## config.mk

```make
export PLATFORM = ihp-sg13g2
export DESIGN_NAME = ps2_keycode_rx
export DESIGN_NICKNAME = d
export VERILOG_FILES = /design/src/rtl/ps2_pkg.sv /design/src/rtl/ps2_clk_filter.sv /design/src/rtl/ps2_keycode_rx.sv
export SDC_FILE = /design/constraint.sdc
export NUM_CORES = 1
export LEC_CHECK = 0
export BUFFER_PORTS_ARGS = -buffer_cell sg13g2_buf_4
export CORE_ASPECT_RATIO = 0.7
export CORE_MARGIN = 18
export CORE_UTILIZATION = 58
export DETAILED_ROUTE_END_ITERATION = 8
export PLACE_DENSITY_LB_ADDON = 0.3
export SLEW_MARGIN = 20
export SYNTH_ARGS = -nofsm -noshare
export SYNTH_HDL_FRONTEND = slang
export SYNTH_HIERARCHICAL = 1
export SYNTH_SLANG_ARGS = --single-unit
```

## constraint.sdc

```tcl
create_clock -name clk -period 1.2 [get_ports clk]
set_input_delay 0 -clock clk [delete_from_list [all_inputs] [get_ports clk]]
set_output_delay 0 -clock clk [all_outputs]
set_load 0.01 [all_outputs]
```

## src/rtl/ps2_pkg.sv

```systemverilog
// Shared types and constants for the PS/2 keycode receiver and its consumers.
package ps2_pkg;

    typedef enum logic [1:0] {
        IDLE   = 2'd0,
        DATA   = 2'd1,
        PARITY = 2'd2,
        STOP   = 2'd3
    } ps2_rx_state_t;

    localparam logic [7:0] PS2_BREAK  = 8'hF0;
    localparam logic [7:0] PS2_EXTEND = 8'hE0;

    localparam logic [7:0] KEY_W = 8'h1D;
    localparam logic [7:0] KEY_S = 8'h1B;
    localparam logic [7:0] KEY_A = 8'h1C;
    localparam logic [7:0] KEY_D = 8'h23;

    // PS/2 uses odd parity over the data byte plus the parity bit.
    function automatic logic odd_parity_ok(input logic [7:0] data_byte, input logic parity_bit);
        return ^{data_byte, parity_bit};
    endfunction

endpackage

```

## src/rtl/ps2_clk_filter.sv

```systemverilog
// Pin conditioning for the PS/2 receiver: synchronisers on both pins, a
// persistence filter on ps2_clk and a single-cycle falling-edge strobe.
module ps2_clk_filter #(
    parameter int SYNC_STAGES = 2,
    parameter int FILTER_LEN  = 4
) (
    input  logic clk,
    input  logic rst,
    input  logic ps2_clk,
    input  logic ps2_data,
    output logic fall,
    output logic data_s
);

    localparam int CW = (FILTER_LEN > 1) ? $clog2(FILTER_LEN) : 1;
    localparam logic [CW-1:0] CNT_LAST = CW'(FILTER_LEN - 1);

    logic [SYNC_STAGES-1:0] clk_sync_q, clk_sync_d;
    logic [SYNC_STAGES-1:0] data_sync_q, data_sync_d;
    logic                   filt_q, filt_d;
    logic [CW-1:0]          cnt_q, cnt_d;
    logic                   fall_q, fall_d;
    logic                   data_q, data_d;
    logic                   clk_s;

    assign clk_sync_d[0]  = ps2_clk;
    assign data_sync_d[0] = ps2_data;

    for (genvar gi = 1; gi < SYNC_STAGES; gi++) begin : g_sync
        assign clk_sync_d[gi]  = clk_sync_q[gi-1];
        assign data_sync_d[gi] = data_sync_q[gi-1];
    end

    assign clk_s = clk_sync_q[SYNC_STAGES-1];

    // The level only flips once FILTER_LEN consecutive samples disagree with it.
    always_comb begin
        filt_d = filt_q;
        cnt_d  = '0;
        if (clk_s != filt_q) begin
            if (cnt_q == CNT_LAST) begin
                filt_d = clk_s;
            end else begin
                cnt_d = cnt_q + 1'b1;
            end
        end
        fall_d = filt_q & ~filt_d;
        data_d = data_sync_q[SYNC_STAGES-1];
    end

    always_ff @(posedge clk) begin
        if (rst) begin
            clk_sync_q  <= '1;
            data_sync_q <= '1;
            filt_q      <= 1'b1;
            cnt_q       <= '0;
            fall_q      <= 1'b0;
            data_q      <= 1'b1;
        end else begin
            clk_sync_q  <= clk_sync_d;
            data_sync_q <= data_sync_d;
            filt_q      <= filt_d;
            cnt_q       <= cnt_d;
            fall_q      <= fall_d;
            data_q      <= data_d;
        end
    end

    assign fall   = fall_q;
    assign data_s = data_q;

endmodule

```

## src/rtl/ps2_keycode_rx.sv

```systemverilog
// PS/2 device-to-host receiver producing a {previous, latest} keycode pair.
// Define PS2_PARITY_CHECK_EN to reject frames whose odd parity does not hold.
module ps2_keycode_rx
    import ps2_pkg::*;
#(
    parameter int CLK_FREQ_HZ = 65_000_000,
    parameter int TIMEOUT_US  = 200,
    parameter int SYNC_STAGES = 2,
    parameter int FILTER_LEN  = 4
) (
    input  logic        clk,
    input  logic        rst,
    input  logic        ps2_clk,
    input  logic        ps2_data,
    output logic [15:0] keycode,
    output logic        keycode_valid,
    output logic        frame_err
);

    localparam int TIMEOUT_CYC = CLK_FREQ_HZ / 1_000_000 * TIMEOUT_US;
    localparam int TW          = $clog2(TIMEOUT_CYC + 1);
    localparam logic [TW-1:0] TIMEOUT_LIM = TW'(TIMEOUT_CYC);

    logic fall;
    logic data_s;

    ps2_clk_filter #(
        .SYNC_STAGES (SYNC_STAGES),
        .FILTER_LEN  (FILTER_LEN)
    ) u_filter (
        .clk      (clk),
        .rst      (rst),
        .ps2_clk  (ps2_clk),
        .ps2_data (ps2_data),
        .fall     (fall),
        .data_s   (data_s)
    );

    ps2_rx_state_t state_q, state_d;
    logic [2:0]    bitcnt_q, bitcnt_d;
    logic [7:0]    shift_q, shift_d;
    logic          par_q, par_d;
    logic [TW-1:0] tmo_q, tmo_d;
    logic [15:0]   keycode_q, keycode_d;
    logic          valid_q, valid_d;
    logic          err_q, err_d;
    logic          parity_ok;
    logic          timed_out;

`ifdef PS2_PARITY_CHECK_EN
    assign parity_ok = odd_parity_ok(shift_q, par_q);
`else
    // Parity is still captured so the frame layout is identical; it just never rejects.
    logic unused_parity;
    assign unused_parity = par_q;
    assign parity_ok     = 1'b1;
`endif

    // A fall arriving in the same cycle as the limit keeps the frame alive.
    assign timed_out = (state_q != IDLE) && !fall && (tmo_q == TIMEOUT_LIM);

    always_comb begin
        state_d   = state_q;
        bitcnt_d  = bitcnt_q;
        shift_d   = shift_q;
        par_d     = par_q;
        keycode_d = keycode_q;
        valid_d   = 1'b0;
        err_d     = 1'b0;
        tmo_d     = tmo_q;

        if (state_q == IDLE || fall) begin
            tmo_d = '0;
        end else if (tmo_q != TIMEOUT_LIM) begin
            tmo_d = tmo_q + 1'b1;
        end

        if (timed_out) begin
            state_d = IDLE;
            err_d   = 1'b1;
        end else if (fall) begin
            case (state_q)
                IDLE: begin
                    if (!data_s) begin
                        state_d  = DATA;
                        bitcnt_d = 3'd0;
                    end
                end
                DATA: begin
                    shift_d = {data_s, shift_q[7:1]};
                    if (bitcnt_q == 3'd7) begin
                        state_d = PARITY;
                    end else begin
                        bitcnt_d = bitcnt_q + 3'd1;
                    end
                end
                PARITY: begin
                    par_d   = data_s;
                    state_d = STOP;
                end
                STOP: begin
                    state_d = IDLE;
                    if (data_s && parity_ok) begin
                        keycode_d = {keycode_q[7:0], shift_q};
                        valid_d   = 1'b1;
                    end else begin
                        err_d = 1'b1;
                    end
                end
                default: state_d = IDLE;
            endcase
        end
    end

    always_ff @(posedge clk) begin
        if (rst) begin
            state_q   <= IDLE;
            bitcnt_q  <= 3'd0;
            shift_q   <= 8'h00;
            par_q     <= 1'b0;
            tmo_q     <= '0;
            keycode_q <= 16'h0000;
            valid_q   <= 1'b0;
            err_q     <= 1'b0;
        end else begin
            state_q   <= state_d;
            bitcnt_q  <= bitcnt_d;
            shift_q   <= shift_d;
            par_q     <= par_d;
            tmo_q     <= tmo_d;
            keycode_q <= keycode_d;
            valid_q   <= valid_d;
            err_q     <= err_d;
        end
    end

    assign keycode       = keycode_q;
    assign keycode_valid = valid_q;
    assign frame_err     = err_q;

endmodule

```

### After elaboration in Yosys (flattened, before gate mapping)

Index checks and enable logic that the tools add are counted.

* reductions and logical operators: 15
* equality and inequality tests: 11
* multiplexer cells: 13
* add/sub/neg operators: 3
* bitwise gates (word level): 6

Operators with widths (count)
* adder 14 x 1 -> 14 bit, second input constant: 1
* equality test 14 bit, second input constant: 1
* inequality test 14 bit, second input constant: 1
* case mux 2 bit (4 select lines): 1
* 2-to-1 mux 1 bit: 7
* equality test 2 bit, second input constant: 3
* 2-to-1 mux 3 bit: 2
* inequality test 2 bit, second input constant: 3
* case mux 3 bit (2 select lines): 1
* AND reduction 3 bit: 2
* NOT 1 bit: 5
* AND reduction 5 bit: 1
* 2-to-1 mux 2 bit: 2
* AND reduction 4 bit: 1
* nonzero test 2 bit: 2
* OR reduction 2 bit: 2
* OR reduction 4 bit: 1
* adder 3 x 1 -> 3 bit, second input constant: 1
* equality test 3 bit, second input constant: 1
* OR reduction 3 bit: 1
* adder 2 x 1 -> 2 bit, second input constant: 1
* equality test 2 x 1 -> 1 bit, second input constant: 1
* logical AND 1 bit: 2
* zero test 2 bit: 1
* 4 further kinds: 4

* input port bits: 4
* register bits: 54
* output and inout port bits: 18

### Longest topological paths before layout

Gate-level depths: netlist of run 1.

* word-level depth: 5
* depth in mapped cells: 6

### By module

Netlist of run 1, hierarchy kept.

By module, submodules not included
* ps2_keycode_rx: instances 1, cells each 222, area an instance 3799.4 um2
* ps2_clk_filter: instances 1, cells each 24, area an instance 609.6 um2

### Least setup slack after synthesis of run 1

OpenSTA, ideal clock, no wires.

* path type: register to register
* start point: register tmo_q[9]
* end point: register state_q[0]
* arrival time: 0.825 ns
* path slack: 0.240 ns
* cell stages (with the launch flop): 5
* cells stage by stage: dfrbpq_1 -> nor2b_1 -> nand4_1 -> nor4_2 -> a221oi_1

* cells in the longest elaborated chain, start to end: 3

Ends and longest elaborated chain
* start: declaration: line ps2_keycode_rx.sv:43 `logic [TW-1:0] tmo_q, tmo_d;`
* start signal: assignment: line ps2_keycode_rx.sv:130 `tmo_q <= tmo_d;`
* equality test 14 bit: line ps2_keycode_rx.sv:60 `assign timed_out = (state_q != IDLE) && !fall && (tmo_q == TIMEOUT_LIM);`
* logical AND 1 bit: line ps2_keycode_rx.sv:60
* OR reduction 2 bit (no line)
* end signal: assignment: line ps2_keycode_rx.sv:126 `state_q <= state_d;`
* end: declaration: line ps2_keycode_rx.sv:39 `ps2_rx_state_t state_q, state_d;`

Every way passes these cells.
A chain may end at the register's enable or synchronous reset.

### Final worst setup path of run 1

* start point: register u_filter.fall_q (netlist: u_filter/fall)
* end point: register keycode_q[5] (netlist: keycode[5])

* cells in the longest elaborated chain, start to end: 5

Ends and longest elaborated chain
* start: declaration: line ps2_clk_filter.sv:22 `logic fall_q, fall_d;`
* start signal: assignment: line ps2_clk_filter.sv:64 `fall_q <= fall_d;`
* zero test 1 bit: line ps2_keycode_rx.sv:60
* logical AND 1 bit (2 in a row): line ps2_keycode_rx.sv:60
* NOT 1 bit (no line)
* AND reduction 4 bit (no line) (*)
* end signal: assignment: line ps2_keycode_rx.sv:131 `keycode_q <= keycode_d;`
* end: declaration: line ps2_keycode_rx.sv:44 `logic [15:0] keycode_q, keycode_d;`

Every way passes the cells marked *; elsewhere a longest branch is shown, timed or not.

==> results.toml, run 1 <==
[sta]
fin_crit_sh_pct = 89.4
drv_slew = 0
fin_skew_ns = 0.00868
fmax_mhz = 932
worstMarginPinSlew_ns = 0.289
rsz0062_at_grt = "false"
slew_headroom_pct = 88.5
min_period_ns = 1.07
hold_violations = 0
setup_viol = 0
drv_fanout = 0
fin_setup_tns_ns = 0

[setup_path]
worst-path-max-fanout = 8
worstSetupPathType = "register to register"
cp.buffers_inverters = 1
crit_path_top_delay_cell = "dfrbpq_1"
crit_top_cell = "nand2_1"
crit_chain = "nand2_1 > nor3_2 > buf_2 > nand2_1 > a21oi_1"
crit_arrival_ns = 1.17
cpLargestDelayFamily = "simple AND/OR/NAND/NOR gates"
critPathCaptureType = "register"
max_stage_delay_ns = 0.27
startpoint_type = "register"
cp_data_required_time_ns = 1.30

[global_route]
grt.total_usage_pct = 6.43
grt_pass1_vias = 1881
grt_max_degree = 9
overflow = 0
grt_first_pass_wirelength_mm = 11.1
antenna_found_initial = 0

[finish]
fillers = 345
multi_input_comb_area_um2 = 1630
diodes = 0
layout_commonest_cell = "nand2_1"
design_area_um2 = 5330
nets = 346
area_growth_syn_to_layout_pct = 20.9
regArea_um2 = 2650
final_cell_mix = "nand2_1, dfrbpq_1, tiehi"
drive_above_1_share_pct = 11.7

[power_and_ir_drop]
leakage_nw = 156
ir_drop_v = 0.00525
p_sw_share_pct = 13.1
p_seq_share_pct = 77.4
p_sw_w = 0.000408
clkPwrFrac_pct = 20.8
p_per_area_nw_per_um2 = 585
combPwrFrac_pct = 1.8
p_int_w = 0.00271

[place]
portBuffers = 21
gp_congestion = 0.466
placed_cell_area_um2 = 5140
place_hpwl_mm = 5.13

[die]
die_w_um = 140
core_area_um2 = 7450
pin_count = 22
nWellTaps = 0
die_y_um = 109
initial_core_util_pct = 59.2
rows = 19
die_area_um2 = 15300

[synthesis]
syn_avg_cell_area_um2 = 17.9
yosys_register_bits = 54
postSynthCellCount = 246
syn_area_um2 = 4410
ys.flop_type = "dfrbpq_1"
ys_seq_area_share_pct = 60.0
yosys_warnings = 4
ys_types = 29

[min_path]
hold_class = "register to register"

[route]
drc_errors = 0
wl_metal2_mm = 3.54
metal4_length_um = 86
dr.pass1.iters = 4
wl_per_cell_um = 19.3
route.metal3.wl_mm = 2.97
totalWireLength_mm = 6.60
ant_nets = 0
vias_per_cell = 5.29
drtIter0Drc = 120
vias = 1810

[cts]
clkSlewWorstSetupHoldPaths_ns = 0.05
h-tree-depth = 3
clockRootBuffer = "buf_4"
insertion_delay_ns = 0.24
postCtsSetupBuffers = 0
cts_buffer_depth = 2
clock_sinks = 54
cts_buffers = 9
cts_tree = "done"

[flow_run]
maxCapViolations = 0

[status]
status = "finished clean"
==> cell type report <==
type / instances / share of cell area, %
sequential: 54 / 49.6
multi-input combinational: 175 / 30.6
timing repair buffer: 42 / 9.19
tie: 54 / 7.35
clock buffer: 9 / 2.45
inverter: 6 / 0.612
clock inverter: 2 / 0.204
==> synthesized netlist by cell type (5+ instances only) <==
library cell,number,area share [%]
nor2_1,21,3.5
or2_2,5,1.2
dfrbpq_1,54,60
o21ai_1,5,1.0
xor2_1,6,2.0
nand2_1,57,9.4
a21oi_1,28,5.8
xnor2_1,10,3.3
nand4_1,7,1.7
nor3_1,6,1.2
inv_1,6,0.74
buf_1,6,0.99
==> metrics by stage <==
step	hold slack [ns]	utilization (%)	std cells	power, W	worst slack (ns)
detailed placement	0.189	69.1	328	0.00249	0.150
global placement	0.188	69.1	328	0.00249	0.167
floorplan	0.0581	-	298	0.00248	0.240
CTS	0.294	71.6	342	0.00314	0.131
finish	0.295	71.6	342	0.00312	0.127
global route	0.299	71.6	342	0.00320	0.0208
==> state kept, by name (all words and copies together) (netlist names) <==
| name | cells |
|---|---|
| u_filter/data_sync_q | 2 |
| tmo_q | 14 |
| frame_err | 1 |
| state_q | 2 |
| u_filter/fall | 1 |
| u_filter/data_s | 1 |
| u_filter/filt_q | 1 |
| bitcnt_q | 3 |
| keycode | 16 |
| u_filter/clk_sync_q | 2 |
| u_filter/cnt_q | 2 |
| keycode_valid | 1 |
| shift_q | 8 |
==> per-layer routing <==
| layer | vias up | GRT usage [%] | part of all wire, % |
|---|---|---|---|
| Metal5 | - | 0 | 0 |
| Metal4 | 0 | 0 | 1.3 |
| Metal3 | 25 | 10.0 | 45 |
| Metal2 | 779 | 16.4 | 54 |
| Metal1 | 1006 | - | - |
==> kinds of logic (layout without fill, tap and decap cells) <==
family,after synthesis,in the layout,synth area share (%)
AND/OR/NAND/NOR,121,121,23.4
buffers and inverters,15,59,2.67
flip-flops,54,54,60.0
AO/OA/AOI/OAI,38,38,8.31
XOR/XNOR,16,16,5.27
other,2,54,0.329
==> timing repair <==
| action | CTS | global route |
|---|---|---|
| resized for setup | 0 | 0 |
| hold buffers | 3 | 0 |
| endpoints found under the hold margin | 4 | 0 |
==> power groups by stage <==
stage	clock network (W)	logic, W	registers (W)
floorplan	0	0.0000314	0.00245
global placement	0	0.0000457	0.00245
detailed placement	0	0.0000464	0.00245
CTS	0.000672	0.0000525	0.00241
global route	0.000730	0.0000643	0.00241
finish	0.000650	0.0000560	0.00241
==> final timing paths <==
path                                               from               to  slack [ns]  depth (start not counted)
worst max-delay path                      u_filter/fall       keycode[5]        0.13                          5
worst min-delay path            u_filter/data_sync_q[1]  u_filter/data_s        0.29                          1
worst max register to register            u_filter/fall       keycode[5]        0.13                          5
worst min register to register  u_filter/data_sync_q[1]  u_filter/data_s        0.29                          1
(Power assumes the default switching activity.)
==> run 2: changes to the inputs <==
--- a/config.mk
+++ b/config.mk
@@ -5,10 +5,11 @@
 export SDC_FILE = /design/constraint.sdc
 export NUM_CORES = 1
 export LEC_CHECK = 0
+export ABC_AREA = 1
 export BUFFER_PORTS_ARGS = -buffer_cell sg13g2_buf_4
 export CORE_ASPECT_RATIO = 0.7
 export CORE_MARGIN = 18
-export CORE_UTILIZATION = 58
+export CORE_UTILIZATION = 57
 export DETAILED_ROUTE_END_ITERATION = 8
 export PLACE_DENSITY_LB_ADDON = 0.3
 export SLEW_MARGIN = 20
==> run 2 against run 1 <==
  * Critical path depth rose by 2
  * Worst setup slack got worse by 0.094 ns
  * Worst hold slack got worse by 0.027 ns
  * Final area fell by 1.6%
  * Clock-buffer cell count did not move
  * Core utilization rose by 3.8 points
  * Area after synthesis fell by 4.6%
  * Non-clock buffer count rose by 5
  * Sequential share of layout area rose by 0.89 points
  * Synthesized cell count did not move
  * Sequential power barely moved
  * Wire length fell by 0.99%
==> results.toml, run 2 <==
[status]
status = "finished clean"

[min_path]
hold_class = "register to register"

[sta]
hold_violations = 0
min_period_ns = 1.17
timing.final.ws_setup_ns = 0.0332
fmax_mhz = 857
worstMarginPinSlew_ns = 0.245
drv_slew = 0
setup_viol = 0
drv_fanout = 0
fin_skew_ns = 0.00376
fin_crit_sh_pct = 97.2
rsz0062_at_grt = "true"
slew_headroom_pct = 90.2

[synthesis]
syn_area_um2 = 4210
synth_common_cells = "dfrbpq_1, inv_1, a21oi_1, nor2_1, o21ai_1"
synth_area_leader_cell = "dfrbpq_1"
postSynthCellCount = 246
ys_types = 22
yosys_register_bits = 54
ys.flop_type = "dfrbpq_1"
ys_seq_area_share_pct = 62.9
yosys_warnings = 4
synth.top_cell.area_share_pct = 62.9
synth_area_leaders = "dfrbpq_1, a21oi_1, o21ai_1, inv_1, nor2_1"
synth.most_common_cell = "dfrbpq_1"
syn_avg_cell_area_um2 = 17.1

[global_route]
overflow = 0
antenna_found_initial = 0
grt_max_degree = 9
grt.total_usage_pct = 6.45
grt_first_pass_wirelength_mm = 10.5
grt_pass1_vias = 1863

[route]
vias_per_cell = 5.19
drtIter0Drc = 88
drc_errors = 0
ant_nets = 0
vias = 1813
totalWireLength_mm = 6.53
wl_per_cell_um = 18.7
dr.pass1.iters = 4

[finish]
design_area_um2 = 5250
nets = 353
drive_above_1_share_pct = 13.8
diodes = 0
area_growth_syn_to_layout_pct = 24.8
final_cell_mix = "tiehi, dfrbpq_1, inv_1"
largest_reg_flops = 16
fillers = 308
layout_commonest_cell = "tiehi"

[power_and_ir_drop]
p_total_w = 0.00311
ir_drop_v = 0.0106
p_per_area_nw_per_um2 = 593
leakage_nw = 134

[die]
core_area_um2 = 6960
pin_count = 22
rows = 18
die_w_um = 139
die_y_um = 108
nWellTaps = 0
initial_core_util_pct = 60.5
die_area_um2 = 15000

[setup_path]
cp_data_required_time_ns = 1.31
startpoint_type = "register"
worst-path-max-fanout = 4
critPathCaptureType = "register"
crit_arrival_ns = 1.28
worstSetupPathType = "register to register"

[cts]
cts_tree = "done"
insertion_delay_ns = 0.23
clock_sinks = 54
cts_buffer_depth = 2
cts_buffers = 9
h-tree-depth = 3
clkSlewWorstSetupHoldPaths_ns = 0.05
clockRootBuffer = "buf_4"

[flow_run]
maxCapViolations = 0

[place]
placed_cell_area_um2 = 4950
portBuffers = 21
gp_congestion = 0.463
place_hpwl_mm = 5.02
place_ws_ns = 0.0617
==> run 2: changes by cell type in the layout (fill, tap and decap cells not counted), sizes merged, moves of 4 or more <==
cell	before	now
xor2	6	0
nand4	7	3
o21ai	5	25
nor3	7	22
nand2	57	16
or2	8	0
nor2	21	28
nand2b	2	6
inv	8	44
xnor2	10	1
==> run 2: where the power goes <==
part / internal (W) / total [W] / switching, W
Clock: 0.000281 / 0.000635 / 0.000354
Combinational: 0.0000224 / 0.0000645 / 0.0000421
Sequential: 0.00241 / 0.00241 / 0.00000211
==> run 2: kinds of logic after synthesis <==
kind of cell | count (synthesis) | synth area share [%]
buf+inv | 49 | 6.77
flops | 54 | 62.9
simple gates | 87 | 18.2
other cells | 2 | 0.345
compound gates | 53 | 11.4
xor+xnor | 1 | 0.345
==> run 2: repair_timing <==
action                                  4_1_cts  5_1_grt
endpoints found under the setup margin        0        4
endpoints found under the hold margin         9        0
resized for setup                             0        8
setup buffers                                 0        6
hold buffers                                  5        0
==> run 2: layer usage <==
metal | share of wire, % | up-vias | wire length, um | track usage, %
Metal4 | 2.9 | 0 | 192 | 0.335
Metal5 | 0 | - | 0 | 0
Metal1 | - | 989 | - | -
Metal3 | 43 | 40 | 2820 | 9.79
Metal2 | 54 | 784 | 3530 | 16.9
==> run 2: area by class of cell <==
cell class              count  area (um^2)  share of cell area [%]
clock inverters             2         10.9                   0.207
flip-flops and latches     54         2650                    50.5
multi-input cells         141         1290                    24.5
clock buffers               9          131                    2.49
repair buffers             47          544                    10.4
tie cells                  54          392                    7.47
inverters                  42          234                    4.46
==> run 2: worst max-delay path: stages, from the launching register on <==
cell and delay (ns):
dfrbpq_2 0.20, nand3_1 0.13, nor3_2 0.13, nand4_1 0.17, nor3_2 0.17, buf_1 0.11, buf_1 0.09, nor3_2 0.05
==> run 2: through the flow <==
step / hold WS [ns] / TNS (ns) / util (%) / cells
2_1_floorplan: 0.0527 / 0 / - / 298
3_3_place_gp: 0.161 / 0 / 71.2 / 327
3_5_place_dp: 0.161 / 0 / 71.2 / 327
4_1_cts: 0.269 / 0 / 74.4 / 343
5_1_grt: 0.288 / -0.257 / 75.5 / 349
6_report: 0.268 / 0 / 75.5 / 349
==> run 2: worst paths after layout <==
path                           startpoint                 endpoint  slack, ns  cells past startpoint
setup / recovery                 tmo_q[2]                tmo_q[10]       0.03                      7
hold / removal    u_filter/data_sync_q[0]  u_filter/data_sync_q[1]       0.27                      1
setup reg to reg                 tmo_q[2]                tmo_q[10]       0.03                      7
hold reg to reg   u_filter/data_sync_q[0]  u_filter/data_sync_q[1]       0.27                      1
==> run 3: changes to the inputs <==
--- a/config.mk
+++ b/config.mk
@@ -11,7 +11,7 @@
 export CORE_MARGIN = 18
 export CORE_UTILIZATION = 57
 export DETAILED_ROUTE_END_ITERATION = 8
-export PLACE_DENSITY_LB_ADDON = 0.3
+export PLACE_DENSITY = 0.89
 export SLEW_MARGIN = 20
 export SYNTH_ARGS = -nofsm -noshare
 export SYNTH_HDL_FRONTEND = slang
==> run 3 against run 2 <==
  * Fmax is 0.81% lower
  * Worst hold slack better by 0.011 ns
  * Sequential share of layout area down 0.42 points
  * Flip-flop and latch count stayed put
  * Wire length decreased by 2.4%
  * First-iteration DRC count rose by 5.7%
  * Final area is 0.83% higher
  * Sequential power hardly changed
  * Worst setup slack got worse by 0.0095 ns
  * Die area is the same
  * Critical path type unchanged
  * Critical endpoint is now tmo_q[5]
  * Largest cell class unchanged
  * Largest power group unchanged
==> results.toml, run 3 (synthesized netlist as in run 2, its figures left out) <==
[global_route]
antenna_found_initial = 0
overflow = 0
grt_first_pass_wirelength_mm = 9.88
grt_max_degree = 9
grt_pass1_vias = 1735
grt.total_usage_pct = 6.08

[route]
ant_nets = 0
route.metal3.wl_mm = 2.62
vias_per_cell = 5.13
metal4_length_um = 310
drtIter0Drc = 93
dr.pass1.iters = 4
totalWireLength_mm = 6.38
wl_metal2_mm = 3.44
drc_errors = 0
routed.top_layer = "Metal4"
wl_per_cell_um = 17.9
vias = 1828

[setup_path]
startpoint_type = "register"
crit_top_cell = "buf_1"
max_stage_delay_ns = 0.21
ff2ff_path_depth = 11
crit_arrival_ns = 1.28
worstSetupPathType = "register to register"
crit_chain = "nand3_1 > nor3_2 > buf_1 > buf_1 > buf_1 > buf_1 > buf_1 > buf_1 > buf_1 > buf_1 > nor3_1"
cp_data_required_time_ns = 1.31
r2r_slack_ns = 0.02
crit_path_top_delay_cell = "dfrbpq_2"
r2r-start = "tmo_q[3]"
critPathCaptureType = "register"
r2r-end = "tmo_q[5]"
worst-path-max-fanout = 4

[cts]
insertion_delay_ns = 0.23
cts_buffer_depth = 2
clockRootBuffer = "buf_4"
cts_tree = "done"
clock_sinks = 54
cts_buffers = 9
h-tree-depth = 3
clkSlewWorstSetupHoldPaths_ns = 0.05

[die]
rows = 18
core_area_um2 = 6960
die_area_um2 = 15000
initial_core_util_pct = 60.5
pin_count = 22
die_y_um = 108
nWellTaps = 0
die_w_um = 139

[place]
portBuffers = 21
dp_cells = 325
gp_congestion = 0.472
place_hpwl_mm = 4.80

[sta]
worstMarginPinSlew_ns = 0.242
fin_skew_ns = 0.00378
fmax_mhz = 850
drv_fanout = 0
min_period_ns = 1.18
setup_viol = 0
rsz0062_at_grt = "true"
drv_slew = 0
hold_violations = 0
fin_crit_sh_pct = 98.0
slew_headroom_pct = 90.3

[power_and_ir_drop]
ir_drop_v = 0.00664
p_per_area_nw_per_um2 = 588
leakage_nw = 136

[finish]
area_growth_syn_to_layout_pct = 25.8
nets = 360
post-route-util_pct = 76.1
stdcell_count = 356
largest_reg_flops = 16
layout_commonest_cell = "tiehi"
regArea_um2 = 2650
final_cell_mix = "tiehi, dfrbpq_1, inv_1"
diodes = 0
drive_above_1_share_pct = 12.9
fillers = 286
multi_input_comb_area_um2 = 1280

[min_path]
hold_end = "u_filter/clk_sync_q[1]"
min_from = "u_filter/clk_sync_q[0]"
hold_class = "register to register"
worstHoldPathCells = 1

[flow_run]
maxCapViolations = 0

[status]
status = "finished clean"
==> run 3: changes by cell type in the layout (fill, tap and decap cells not counted), sizes merged <==
cell / previous run / this run
buf: 51 / 58
==> run 3: how the worst max path moves through the flow <==
stage,from,end,slack [ns],cells past startpoint
3_5_place_dp,tmo_q[3],tmo_q[10],0.06,7
6_report,tmo_q[3],tmo_q[5],0.02,11
5_1_grt,tmo_q[3],tmo_q[5],-0.06,11
3_3_place_gp,tmo_q[3],tmo_q[12],0.12,7
2_1_floorplan,tmo_q[3],tmo_q[12],0.14,7
4_1_cts,tmo_q[3],tmo_q[13],0.05,7
==> run 3: final cells by class <==
class                           instances  area share [%]
Clock buffer                            9            2.47
Clock inverter                          2           0.206
Inverter                               42            4.42
Multi-Input combinational cell        141            24.1
Sequential cell                        54            50.1
Tie cell                               54            7.40
Timing Repair Buffer                   54            11.3
==> run 3: per-stage QoR <==
| stage | total power, W | hold WS [ns] | cell area (um^2) | TNS [ns] | setup slack, ns |
|---|---|---|---|---|---|
| final | 0.00311 | 0.279 | 5290 | 0 | 0.0237 |
| after global placement | 0.00250 | 0.159 | 4940 | 0 | 0.121 |
| after floorplan | 0.00248 | 0.0527 | 4580 | 0 | 0.143 |
| after CTS | 0.00313 | 0.278 | 5160 | 0 | 0.0533 |
| after global routing | 0.00320 | 0.295 | 5290 | -0.101 | -0.0606 |
| after detailed placement | 0.00250 | 0.163 | 4940 | 0 | 0.0587 |
==> run 3: layer usage <==
layer / vias up / GRT usage, %
Metal1: 1008 / -
Metal2: 767 / 16.4
Metal4: 0 / 0.0335
Metal5: - / 0
Metal3: 53 / 9.07
==> run 3: repair_timing <==
item                                    4_1_cts  5_1_grt
resized for setup                             0        6
setup buffers                                 0       15
endpoints found under the setup margin        0        4
endpoints found under the hold margin         9        0
hold buffers                                  5        0
==> run 3: critical path, delay by kind of cell (launching register included) <==
family        cells  cell delay [ns]
flops             1             0.21
buf+inv           8             0.56
simple gates      3             0.30
==> run 3: power breakdown <==
part	internal [W]	switching [W]	total, W
clock	0.000281	0.000354	0.000636
sequential	0.00241	0.00000225	0.00241
combinational	0.0000224	0.0000420	0.0000644
total	0.00272	0.000398	0.00311
